==> config.mk <==
export PLATFORM = ihp-sg13g2
export DESIGN_NAME = apb4_master_bridge
export DESIGN_NICKNAME = d
export VERILOG_FILES = /design/src/rtl/apb4_master_bridge.sv
export SDC_FILE = /design/constraint.sdc
export NUM_CORES = 1
export LEC_CHECK = 0
export BUFFER_PORTS_ARGS = -buffer_cell sg13g2_buf_2
export CAP_MARGIN = 40
export CORE_MARGIN = 22
export CORE_UTILIZATION = 45
export CTS_CLUSTER_SIZE = 7
export DETAILED_ROUTE_END_ITERATION = 6
export PLACE_DENSITY_LB_ADDON = 0.05
export SLEW_MARGIN = 30
export SYNTH_ARGS = -nofsm -noshare
export SYNTH_HDL_FRONTEND = slang
export SYNTH_SLANG_ARGS = --single-unit
==> constraint.sdc <==
create_clock -name PCLK -period 1 [get_ports PCLK]
set_clock_uncertainty 0.1 [all_clocks]
set_input_delay 0.1 -clock PCLK [delete_from_list [all_inputs] [get_ports PCLK]]
set_output_delay 0.1 -clock PCLK [all_outputs]
set_load 0.02 [all_outputs]
==> src/rtl/apb4_master_bridge.sv <==
`default_nettype none
// apb4_master_bridge: turns single-cycle requester transfers into APB4 SETUP/ACCESS phases.
// Rev 1.0 - PREADY-wait timeout aborts a hung access with SSLVERR/STIMEOUT.
module apb4_master_bridge #(
  parameter int APB_ADDR_WIDTH = 32,
  parameter int APB_DATA_WIDTH = 32,
  parameter int APB_STRB_WIDTH = APB_DATA_WIDTH / 8,
  parameter int APB_PROT_WIDTH = 3,
  parameter int TIMEOUT_CYCLES = 16
) (
  input  logic                      PCLK,
  input  logic                      PRESET,
  input  logic                      transfer,
  input  logic                      SWRITE,
  input  logic [APB_ADDR_WIDTH-1:0] SADDR,
  input  logic [APB_DATA_WIDTH-1:0] SWDATA,
  input  logic [APB_STRB_WIDTH-1:0] SSTRB,
  input  logic [APB_PROT_WIDTH-1:0] SPROT,
  output logic                      SREADY,
  output logic                      SDONE,
  output logic [APB_DATA_WIDTH-1:0] SRDATA,
  output logic                      SSLVERR,
  output logic                      STIMEOUT,
  output logic                      PSEL,
  output logic                      PENABLE,
  output logic                      PWRITE,
  output logic [APB_ADDR_WIDTH-1:0] PADDR,
  output logic [APB_DATA_WIDTH-1:0] PWDATA,
  output logic [APB_STRB_WIDTH-1:0] PSTRB,
  output logic [APB_PROT_WIDTH-1:0] PPROT,
  input  logic                      PREADY,
  input  logic                      PSLVERR,
  input  logic [APB_DATA_WIDTH-1:0] PRDATA,
  output logic [1:0]                cs
);

  localparam int CNT_W = (TIMEOUT_CYCLES > 0) ? $clog2(TIMEOUT_CYCLES + 1) : 1;
  localparam logic [CNT_W-1:0] CNT_LAST = (TIMEOUT_CYCLES > 0) ? CNT_W'(TIMEOUT_CYCLES - 1) : '0;

  typedef enum logic [1:0] {
    ST_IDLE   = 2'd0,
    ST_SETUP  = 2'd1,
    ST_ACCESS = 2'd2
  } state_t;

  state_t                    state_q, state_d;
  logic [CNT_W-1:0]          cnt_q, cnt_d;
  logic                      pwrite_q, pwrite_d;
  logic [APB_ADDR_WIDTH-1:0] paddr_q, paddr_d;
  logic [APB_DATA_WIDTH-1:0] pwdata_q, pwdata_d;
  logic [APB_STRB_WIDTH-1:0] pstrb_q, pstrb_d;
  logic [APB_PROT_WIDTH-1:0] pprot_q, pprot_d;
  logic [APB_DATA_WIDTH-1:0] srdata_q, srdata_d;
  logic                      sdone_q, sdone_d;
  logic                      sslverr_q, sslverr_d;
  logic                      stimeout_q, stimeout_d;
  logic                      accept;
  logic                      timeout_hit;

  assign SREADY      = (state_q == ST_IDLE) | ((state_q == ST_ACCESS) & PREADY);
  assign accept      = transfer & SREADY;
  // A ready slave on the last allowed cycle still completes normally.
  assign timeout_hit = (TIMEOUT_CYCLES > 0) && (state_q == ST_ACCESS) && !PREADY && (cnt_q == CNT_LAST);

  always_comb begin
    state_d    = state_q;
    cnt_d      = cnt_q;
    pwrite_d   = pwrite_q;
    paddr_d    = paddr_q;
    pwdata_d   = pwdata_q;
    pstrb_d    = pstrb_q;
    pprot_d    = pprot_q;
    srdata_d   = srdata_q;
    sdone_d    = 1'b0;
    sslverr_d  = 1'b0;
    stimeout_d = 1'b0;

    unique case (state_q)
      ST_IDLE: begin
        if (transfer) state_d = ST_SETUP;
      end
      ST_SETUP: begin
        state_d = ST_ACCESS;
      end
      ST_ACCESS: begin
        if (PREADY) begin
          sdone_d   = 1'b1;
          sslverr_d = PSLVERR;
          if (!pwrite_q) srdata_d = PRDATA;
          cnt_d     = '0;
          state_d   = transfer ? ST_SETUP : ST_IDLE;
        end else if (timeout_hit) begin
          sdone_d    = 1'b1;
          sslverr_d  = 1'b1;
          stimeout_d = 1'b1;
          cnt_d      = '0;
          state_d    = ST_IDLE;
        end else if (TIMEOUT_CYCLES > 0) begin
          cnt_d = cnt_q + CNT_W'(1);
        end
      end
      default: begin
        state_d = ST_IDLE;
        cnt_d   = '0;
      end
    endcase

    // Reads drive PSTRB low.
    if (accept) begin
      pwrite_d = SWRITE;
      paddr_d  = SADDR;
      pwdata_d = SWDATA;
      pstrb_d  = SWRITE ? SSTRB : '0;
      pprot_d  = SPROT;
    end
  end

  always_ff @(posedge PCLK) begin
    if (PRESET) begin
      state_q    <= ST_IDLE;
      cnt_q      <= '0;
      pwrite_q   <= 1'b0;
      paddr_q    <= '0;
      pwdata_q   <= '0;
      pstrb_q    <= '0;
      pprot_q    <= '0;
      srdata_q   <= '0;
      sdone_q    <= 1'b0;
      sslverr_q  <= 1'b0;
      stimeout_q <= 1'b0;
    end else begin
      state_q    <= state_d;
      cnt_q      <= cnt_d;
      pwrite_q   <= pwrite_d;
      paddr_q    <= paddr_d;
      pwdata_q   <= pwdata_d;
      pstrb_q    <= pstrb_d;
      pprot_q    <= pprot_d;
      srdata_q   <= srdata_d;
      sdone_q    <= sdone_d;
      sslverr_q  <= sslverr_d;
      stimeout_q <= stimeout_d;
    end
  end

  assign PSEL     = (state_q != ST_IDLE);
  assign PENABLE  = (state_q == ST_ACCESS);
  assign PWRITE   = pwrite_q;
  assign PADDR    = paddr_q;
  assign PWDATA   = pwdata_q;
  assign PSTRB    = pstrb_q;
  assign PPROT    = pprot_q;
  assign SRDATA   = srdata_q;
  assign SDONE    = sdone_q;
  assign SSLVERR  = sslverr_q;
  assign STIMEOUT = stimeout_q;
  assign cs       = state_q;

endmodule
`default_nettype wire
==> metrics.md, run 1 <==
| Metric | Value |
|---|---|
| Status | `finished, violations left` |
| Failing checks | `max-fanout violations, negative setup slack` |
| Clk pin slew, worst setup/hold paths | `20 ps` |
| Nets | `1183` |
| GPL Wtd Cong | `0.605` |
| Syn_area_per_cell | `19.8 sq um` |
| # DRC | `0` |
| Core area | `22300 sq um` |
| Final hold violation count | `0` |
| Crit Path Class | `reg -> reg` |
| Clock sink count | `114` |
| Commonest non-fill, non-tap cell in the layout | `buf_2` |
| Max VDD drop | `14.0 mV` |
| Worst min-delay path category | `in -> reg` |
| Sequential-to-total area share from yosys stat | `54.0%` |
| Synthesized flop and latch total | `114` |
| Distinct cells, synth | `27` |
| Unrepaired setup endpoints after global routing | `true` |
| Final HPWL DP | `19300 um` |
| Max-fanout violation count | `1` |
| Worst slew margin | `90.7%` |
| Metal3 WL | `11700 um` |
| 1st-pass router iterations | `4` |
| Vias in the first global route | `5850` |
| Metal4 wire length | `562 um` |
| TAP cells | `0` |
| Initial antenna violation count | `0` |
| Iteration-0 DRC Markers | `272` |
| Pins Over Slew Limit | `0` |
| FMAX | `0.871 GHz` |
| CTS root buf | `buf_8` |
| Final Cycle Share | `115%` |
| R2R cell count | `7` |
| Endpoints failing setup | `107` |
| Area Growth Syn to Fin | `71.1%` |
| Total number of yosys warnings | `1` |
| H-tree levels | `5` |
| Clock Path Buffers | `3` |
| Share of cells above drive strength 1 | `31.8%` |
| Worst-Margin Slew | `232 ps` |
| Ant. Diodes | `0` |
| CP endpoint kind | `register` |
| Largest net degree at the start of global routing | `17` |
| Post-Syn Area | `10300 sq um` |
| Antenna viol nets, final | `0` |
| Total Routing Usage GR | `9.42%` |
| Avg Vias per Cell | `4.99` |
| Max-Cap Viols | `0` |
| Final design utilization | `79.3%` |
| Dpl cells | `897` |
| Die area | `38200 sq um` |
| TritonCTS clock tree | `done` |
| Skew-Pair Late Insertion Delay | `360 ps` |
| WL final | `27500 um` |
| First-pass GRT wire length | `41500 um` |
| WL/cell | `25.3 um` |
| Cell Rows | `39` |
| Leakage power | `489 nW` |
| Wire length on Metal2 | `15300 um` |
| Filler cells | `821` |
| P per Cell Area | `846 nW/um^2` |
| Hold Path Depth | `5` |
| Most frequent cells in the layout | `buf_2 (232), nor2b_1 (143), tiehi (114)` |
| Required @ worst endpoint | `1130 ps` |
| Die H | `196 um` |
| Worst setup margin | `-148 ps` |
| CP Launch Type | `register` |
| Layout Cells excl Fill | `1086` |
| Die extent in x | `196 um` |
| Starting Density | `46.4%` |
| Max Fanout on Critical Path | `8` |
| Total power draw | `15.0 mW` |
| GRT overflow | `0` |
| CTS Buf Count | `49` |
| Synth Instances | `523` |
| Final Critical Period | `1150 ps` |
| Crit path DAT | `1280 ps` |
| Vias | `5421` |
| I/O Buffers | `220` |
| # IOs | `221` |
[timing repair]
item | 4_1_cts | 5_1_grt
setup buffers | 6 | 9
pin swaps | 3 | 40
gates resized for setup | 28 | 43
setup endpoints to repair | 96 | 117
hold endpoints to repair | 106 | 0
hold buffers | 111 | 0
[layer usage]
metal	share of wire, %	GRT usage [%]
Metal5	0	0
Metal4	2.0	0.208
Metal3	42	14.5
Metal2	56	24.1
[registers in the layout, indices dropped and copies added, names as in the netlist]
register and cells:
PWRITE 1, PADDR 32, cs 2, SDONE 1
SSLVERR 1, PWDATA 32, PSTRB 4, STIMEOUT 1
PPROT 3, cnt_q 5, SRDATA 32
[critical path, stage by stage, from the launching register on]
cell and delay [ps]:
dfrbpq_2 190, buf_8 80, buf_8 70, nor3_2 110, buf_8 130, buf_16 100
buf_16 80, mux2_1 170
[layout make-up]
cell class | instances | area [sq um] | area share [%]
Clock inverter | 14 | 76.2 | 0.431
Multi-Input combinational cell | 355 | 3960 | 22.4
Tie cell | 114 | 827 | 4.68
Sequential cell | 114 | 5590 | 31.6
Timing Repair Buffer | 433 | 5670 | 32.1
Inverter | 7 | 52.6 | 0.298
Clock buffer | 49 | 1500 | 8.51
[power by group]
part / internal [mW] / switching, mW
registers: 6.46 / 0.0755
logic: 1.11 / 0.698
clock network: 4.77 / 1.84
[synth_stat cells]
| master | n | area share [%] |
|---|---|---|
| a21o_1 | 1 | 0.12 |
| a21oi_1 | 37 | 3.2 |
| and2_1 | 2 | 0.18 |
| and3_1 | 4 | 0.49 |
| buf_1 | 17 | 1.2 |
| buf_16 | 7 | 3.1 |
| buf_2 | 6 | 0.53 |
| buf_4 | 9 | 1.3 |
| buf_8 | 7 | 1.6 |
| dfrbpq_1 | 114 | 54 |
| inv_1 | 6 | 0.32 |
| inv_4 | 1 | 0.11 |
| mux2_1 | 73 | 13 |
| nand2_1 | 3 | 0.21 |
| nand2b_1 | 4 | 0.35 |
| nand3_1 | 37 | 3.2 |
| nand3b_1 | 1 | 0.12 |
| nand4_1 | 3 | 0.32 |
| nor2_1 | 6 | 0.42 |
| nor2b_1 | 143 | 13 |
| nor2b_2 | 1 | 0.12 |
| nor3_1 | 2 | 0.18 |
| nor3_2 | 1 | 0.16 |
| o21ai_1 | 34 | 3.0 |
| or2_1 | 2 | 0.18 |
| or4_1 | 1 | 0.14 |
| tiehi | 1 | 0.070 |
[final timing paths]
kind | start | end | slack, ps
max | cs[0] | PADDR[17] | -150
min reg2reg | SRDATA[29] | SRDATA[29] | 200
min | PREADY | cnt_q[1] | 20
max reg2reg | cs[0] | PADDR[17] | -150
[cell families after synthesis]
| group | Yosys count | share of synthesized area [%] |
|---|---|---|
| other | 1 | 0.0702 |
| AO/OA/AOI/OAI | 72 | 6.35 |
| buffers and inverters | 53 | 8.07 |
| AND/OR/NAND/NOR | 210 | 18.7 |
| multiplexers | 73 | 12.8 |
| flip-flops | 114 | 54.0 |
[metrics by stage]
step	setup TNS, ps	area, sq um	hold WS (ps)	setup WS [ps]
6_report	-9130	17700	24.1	-148
5_1_grt	-14620	17700	41.2	-184
4_1_cts	-11370	17100	11.7	-174
3_5_place_dp	-2290	13500	180	-89.3
3_3_place_gp	-794	13500	174	-55.6
2_1_floorplan	-4260	11200	107	-61.8
Note: power is estimated with default switching activity, not from simulation.
==> inputs of run 2 (changes only) <==
--- a/config.mk
+++ b/config.mk
@@ -7,11 +7,13 @@
 export LEC_CHECK = 0
 export BUFFER_PORTS_ARGS = -buffer_cell sg13g2_buf_2
 export CAP_MARGIN = 40
+export CELL_PAD_IN_SITES_DETAIL_PLACEMENT = 1
+export CELL_PAD_IN_SITES_GLOBAL_PLACEMENT = 1
 export CORE_MARGIN = 22
-export CORE_UTILIZATION = 45
+export CORE_UTILIZATION = 37
 export CTS_CLUSTER_SIZE = 7
 export DETAILED_ROUTE_END_ITERATION = 6
-export PLACE_DENSITY_LB_ADDON = 0.05
+export PLACE_DENSITY_LB_ADDON = 0.1
 export SLEW_MARGIN = 30
 export SYNTH_ARGS = -nofsm -noshare
 export SYNTH_HDL_FRONTEND = slang
==> metrics.md, run 2 (synthesized netlist as in run 1, its figures left out) <==
| Metric | Value |
|---|---|
| Clock sink count | `114 (unchanged)` |
| TAP cells | `0 (unchanged)` |
| Place WS | `-54.6 ps (+34.7 ps)` |
| Failing checks | `max-fanout violations, negative setup slack` |
| Worst min-delay path category | `in -> reg` |
| CP Launch Type | `register` |
| Slowest CP cell | `dfrbpq_2` |
| Die H | `211 um (+8.0%)` |
| TritonCTS clock tree | `done` |
| Worst-Margin Slew | `272 ps (+39.4 ps)` |
| Worst slew margin | `89.2% (-1.6 points)` |
| Filler cells | `1679 (+100%)` |
| FMAX | `0.890 GHz (+2.2%)` |
| # IOs | `221 (unchanged)` |
| Final HPWL DP | `21600 um (+12%)` |
| Seq pwr share | `43.3% (-0.4 points)` |
| Starting Density | `37.2% (-9.2 points)` |
| Final hold violation count | `0 (unchanged)` |
| Nets | `1185 (+0.17%)` |
| Dpl cells | `898 (+0.11%)` |
| Min Hold Slack | `41.8 ps (+17.7 ps)` |
| Final Critical Period | `1120 ps (-24.8 ps)` |
| # DRC | `0 (unchanged)` |
| Share of cells above drive strength 1 | `32.1% (+0.31 points)` |
| First-pass GRT wire length | `45600 um (+9.8%)` |
| Max-fanout violation count | `1 (unchanged)` |
| CP endpoint kind | `output pin` |
| Leakage power | `702 nW (+44%)` |
| Crit path DAT | `920 ps (-360 ps)` |
| Initial antenna violation count | `0 (unchanged)` |
| P per Cell Area | `845 nW/um^2 (about the same)` |
| Vias | `5450 (+0.53%)` |
| Max Fanout on Critical Path | `2 (-6)` |
| 1st-pass router iterations | `5 (+1)` |
| Commonest non-fill, non-tap cell in the layout | `buf_2` |
| Wire length on Metal2 | `17900 um (+17%)` |
| Endpoints failing setup | `102 (-4.7%)` |
| Skew-Pair Late Insertion Delay | `370 ps (about the same)` |
| Worst setup margin | `-123 ps (+24.8 ps)` |
| Most frequent cells in the layout | `buf_2 (232), nor2b_1 (143), tiehi (114)` |
| Final Cycle Share | `112% (-2.5 points)` |
| Status | `finished, violations left` |
| WL/cell | `28.1 um (+11%)` |
| Antenna viol nets, final | `0 (unchanged)` |
| WL final | `30600 um (+11%)` |
| Clock group share of total power | `44.2% (about the same)` |
| Worst Path Buf+Inv | `4 (-1)` |
| CP cell instances | `nand2b_2 > inv_4 > buf_8 > buf_16 > buf_16` |
| Die extent in x | `211 um (+8.0%)` |
| Sw Pwr | `2.70 mW (+3.4%)` |
| Ant. Diodes | `0 (unchanged)` |
| I/O Buffers | `220 (unchanged)` |
| Iteration-0 DRC Markers | `207 (-24%)` |
| Max-Cap Viols | `0 (unchanged)` |
| Unrepaired setup endpoints after global routing | `true` |
| Worst path max stage delay | `190 ps (about the same)` |
| Metal3 WL | `12400 um (+6.2%)` |
| Total Routing Usage GR | `9.16% (-0.27 points)` |
| Clk pin slew, worst setup/hold paths | `20 ps (about the same)` |
| CTS root buf | `buf_8` |
| GRT overflow | `0 (unchanged)` |
| Avg Vias per Cell | `5.01 (+0.35%)` |
| Required @ worst endpoint | `800 ps (-330 ps)` |
| Comb pwr share | `12.5% (+0.4 points)` |
| Clock Path Buffers | `3 (unchanged)` |
| GPL Wtd Cong | `0.581 (-4.1%)` |
| Crit-path most repeated cell | `buf_16` |
| Area Growth Syn to Fin | `72.8%` |
| Sw Share | `17.9% (+0.42 points)` |
| Core area | `27800 sq um (+25%)` |
| H-tree levels | `5 (unchanged)` |
| Cell Rows | `44 (+13%)` |
| Max VDD drop | `16.1 mV (+15%)` |
| Cell family contributing the most delay on the critical path | `buffers and inverters` |
| Vias in the first global route | `6060 (+3.6%)` |
| Crit Path Class | `reg -> out` |
| Internal power | `12.4 mW (+0.41%)` |
| Die area | `44600 sq um (+17%)` |
| Layout Cells excl Fill | `1088 (+0.18%)` |
| CTS Buf Count | `49 (unchanged)` |
| Pins Over Slew Limit | `0 (unchanged)` |
| Largest net degree at the start of global routing | `17 (unchanged)` |
| Metal4 wire length | `360 um (-36%)` |
-- run 2: worst register-to-register path: stages, from the launching register on --
cell and delay [ps]:
dfrbpq_2 190, nand2b_2 130, buf_1 90, buf_8 80
buf_8 80, buf_8 80, o21ai_1 110, a21oi_1 90
-- run 2: power groups by stage --
stage          Sequential [mW]  Combinational, mW  Clock (mW)
2_1_floorplan             6.68              0.711           0
3_3_place_gp              6.58               1.34           0
3_5_place_dp              6.59               1.37           0
4_1_cts                   6.54               1.75        6.75
5_1_grt                   6.56               2.00        7.03
6_report                  6.54               1.88        6.67
-- run 2: area by class of cell --
cell class              count  area, sq um  share of cell area [%]
repair buffers            435         5880                    32.9
clock buffers              49         1500                    8.42
multi-input cells         355         3940                    22.1
inverters                   7         43.5                   0.244
flip-flops and latches    114         5590                    31.3
tie cells                 114          827                    4.63
clock inverters            14         76.2                   0.427
-- run 2: path summary, 6_finish.rpt --
kind	from	to	slack [ps]	cells past startpoint
min	transfer	cs[0]	40	6
max	cs[0]	PENABLE	-120	5
max reg2reg	cs[0]	SRDATA[3]	-90	7
min reg2reg	SRDATA[20]	SRDATA[20]	210	2
-- run 2: what timing repair did --
action | in CTS | in global routing
setup buffers | 10 | 8
pin swaps | 2 | 34
gates resized for setup | 27 | 35
hold buffers | 110 | 0
hold endpoints to repair | 106 | 0
endpoints found under the setup margin | 79 | 114
-- run 2: stage by stage --
step / instance area [sq um] / util, % / TNS [ps] / power, mW
floorplan: 11200 / - / -4260 / 7.39
global placement: 13600 / 49.1 / -905 / 7.92
detailed placement: 13600 / 49.1 / -1660 / 7.95
CTS: 17400 / 62.7 / -4440 / 15.0
global route: 17900 / 64.3 / -11400 / 15.6
finish: 17900 / 64.3 / -5000 / 15.1
-- run 2: per-layer routing --
| layer | up-vias | share of wire [%] | GRT usage, % |
|---|---|---|---|
| Metal3 | 53 | 40 | 13.3 |
| Metal2 | 2541 | 58 | 24.6 |
| Metal4 | 0 | 1.2 | 0.0799 |
| Metal1 | 2856 | - | - |
| Metal5 | - | 0 | 0 |
==> inputs of run 3 (changes only) <==
==> constraint.sdc (replaced) <==
create_clock -name PCLK -period 1 [get_ports PCLK]
set_clock_uncertainty 0.1 [all_clocks]
set_input_delay 0.05 -clock PCLK [delete_from_list [all_inputs] [get_ports PCLK]]
set_output_delay 0.05 -clock PCLK [all_outputs]
set_load 0.02 [all_outputs]
==> metrics.md, run 3 (synthesized netlist as in run 1, its figures left out) <==
| Metric | Value |
|---|---|
| Status | `finished, violations left` |
| Failing checks | `max-fanout violations, negative setup slack` |
| R2R cell count | `6 (-1)` |
| Hold Path Depth | `4 (-2)` |
| Max-Cap Viols | `0 (unchanged)` |
| Largest net degree at the start of global routing | `17 (unchanged)` |
| Core area | `27800 sq um (unchanged)` |
| Clk pin slew, worst setup/hold paths | `20 ps (about the same)` |
| Antenna viol nets, final | `0 (unchanged)` |
| Final design utilization | `63.6% (-0.71 points)` |
| Vias in the first global route | `6062 (+0.033%)` |
| TritonCTS clock tree | `done` |
| Highest routed layer | `Metal4` |
| Total Routing Usage GR | `9.08% (-0.076 points)` |
| H-tree levels | `5 (unchanged)` |
| Pins Over Slew Limit | `0 (unchanged)` |
| Most frequent cells in the layout | `buf_2 (238), nor2b_1 (143), tiehi (114), dlygate4sd3_1 (114), dfrbpq_1 (111)` |
| Starting Density | `37.2% (unchanged)` |
| Metal3 WL | `12400 um (-0.27%)` |
| 1st-pass router iterations | `4 (-1)` |
| CTS Buf Count | `49 (unchanged)` |
| Final HPWL DP | `21200 um (-1.8%)` |
| Commonest non-fill, non-tap cell in the layout | `buf_2` |
| WL final | `30400 um (-0.82%)` |
| CP cell instances | `buf_1 > nor3_2 > buf_8 > buf_16 > buf_1 > mux2_1` |
| GRT overflow | `0 (unchanged)` |
| CP Launch Type | `register` |
| Max-fanout violation count | `1 (unchanged)` |
| Final Cycle Share | `107% (-5.5 points)` |
| Share of cells above drive strength 1 | `32.1% (+0.062 points)` |
| Endpoints failing setup | `67 (-34%)` |
| Setup Total Neg Slack | `-3000 ps (+2000 ps)` |
| I/O Buffers | `220 (unchanged)` |
| Worst Path Buf+Inv | `4 (unchanged)` |
| RR Startpoint | `cs[0]` |
| WL/cell | `27.9 um (-0.91%)` |
| Hold Crit Start | `PRESET` |
| Avg Vias per Cell | `4.96 (-0.92%)` |
| Worst setup margin | `-68.9 ps (+54.5 ps)` |
| Die extent in x | `211 um (unchanged)` |
| Crit Path Class | `reg -> reg` |
| Clock sink count | `114 (unchanged)` |
| # IOs | `221 (unchanged)` |
| Max Fanout on Critical Path | `8 (+6)` |
| Worst reg2reg endpoint | `PWDATA[10]` |
| Wire length on Metal2 | `17600 um (-1.7%)` |
| Cell family contributing the most delay on the critical path | `buffers and inverters` |
| Area of the multi-input gates | `3940 sq um (+0.14%)` |
| Crit path DAT | `1220 ps (+300 ps)` |
| Required @ worst endpoint | `1150 ps (+350 ps)` |
| Filler cells | `1690 (+0.66%)` |
| Leakage power | `707 nW (+0.73%)` |
| CTS root buf | `buf_8` |
| Worst min-delay path category | `in -> reg` |
| Vias | `5405 (-0.83%)` |
| Worst Hold Endpoint | `PWDATA[21]` |
| Iteration-0 DRC Markers | `260 (+26%)` |
| Die H | `211 um (unchanged)` |
| TAP cells | `0 (unchanged)` |
| Cell Rows | `44 (unchanged)` |
| Nets | `1186 (+0.084%)` |
| First-pass GRT wire length | `45500 um (about the same)` |
| Ant. Diodes | `0 (unchanged)` |
| Initial antenna violation count | `0 (unchanged)` |
| FMAX | `0.936 GHz (+5.1%)` |
| Skew-Pair Late Insertion Delay | `370 ps (about the same)` |
| Min Hold Slack | `1.60 ps (-40.2 ps)` |
| Post-DP Area | `13600 sq um (-0.43%)` |
| P per Cell Area | `852 nW/um^2 (+0.81%)` |
| Area Growth Syn to Fin | `70.9%` |
| Crit-path most repeated cell | `buf_1` |
| Register area | `5590 sq um (about the same)` |
| Metal4 wire length | `440 um (+22%)` |
| Max VDD drop | `9.48 mV (-41%)` |
| R2R setup slack | `-70 ps (+20 ps)` |
| GPL Wtd Cong | `0.580 (about the same)` |
| Unrepaired setup endpoints after global routing | `true` |
| Worst path max stage delay | `190 ps (about the same)` |
| Post-route cell area | `17700 sq um (-1.1%)` |
| Final Critical Period | `1070 ps (-54.5 ps)` |
| Slowest CP cell | `dfrbpq_2` |
| # DRC | `0 (unchanged)` |
| Worst slew margin | `93.0% (+3.9 points)` |
| Clock Path Buffers | `3 (unchanged)` |
| CP endpoint kind | `register` |
| Final hold violation count | `0 (unchanged)` |
| Total power draw | `15.0 mW (-0.30%)` |
| Worst-Margin Slew | `175 ps (-96.8 ps)` |
| Die area | `44600 sq um (unchanged)` |
-- run 3: cell count changes in the layout (fill, tap and decap cells not counted), sizes merged --
cell / delta
dlygate4sd3: +4
buf: -3
-- run 3: worst max path at each step --
stage,from,to,slack [ps],cells past startpoint
after floorplan,cs[1],PADDR[10],-60,6
after detailed placement,cs[1],PADDR[25],-240,6
after CTS,cs[1],PADDR[11],-100,6
after global routing,cs[1],PWDATA[10],-130,6
final,cs[0],PWDATA[10],-70,6
after global placement,cs[1],PWDATA[16],-40,6
-- run 3: cell type report --
| class | count | share of cell area [%] |
|---|---|---|
| clock buffers | 49 | 8.52 |
| clock inverters | 14 | 0.431 |
| inverters | 7 | 0.247 |
| multi-input cells | 355 | 22.3 |
| flip-flops and latches | 114 | 31.7 |
| tie cells | 114 | 4.68 |
| repair buffers | 436 | 32.1 |
-- run 3: tightest hold or removal path, delay by kind of cell --
kind | cells | cell delay (ps)
muxes | 1 | 100
buffers and inverters | 2 | 240
and+or+nand+nor | 1 | 40
-- run 3: metrics by stage --
step / setup slack (ps) / std cells
final: -68.9 / 1089
after global routing: -129 / 1089
after CTS: -99.0 / 1085
after detailed placement: -236 / 899
after global placement: -37.3 / 898
after floorplan: -61.8 / 636
-- run 3: per-layer routing --
metal | global-route usage, % | vias up
Metal1 | - | 2860
Metal2 | 24.2 | 2489
Metal3 | 13.2 | 56
Metal4 | 0.220 | 0
Metal5 | 0 | -
-- run 3: what timing repair did --
item                                   4_1_cts  5_1_grt
setup buffers                               12        7
resized for setup                           37       27
setup endpoints to repair                   98      111
hold buffers                               113        1
endpoints found under the hold margin      109        1
pin swaps                                   51       22
-- run 3: report_power, final --
group | internal (mW) | switching (mW)
Clock | 4.77 | 1.93
Combinational | 1.09 | 0.705
Sequential | 6.46 | 0.0808
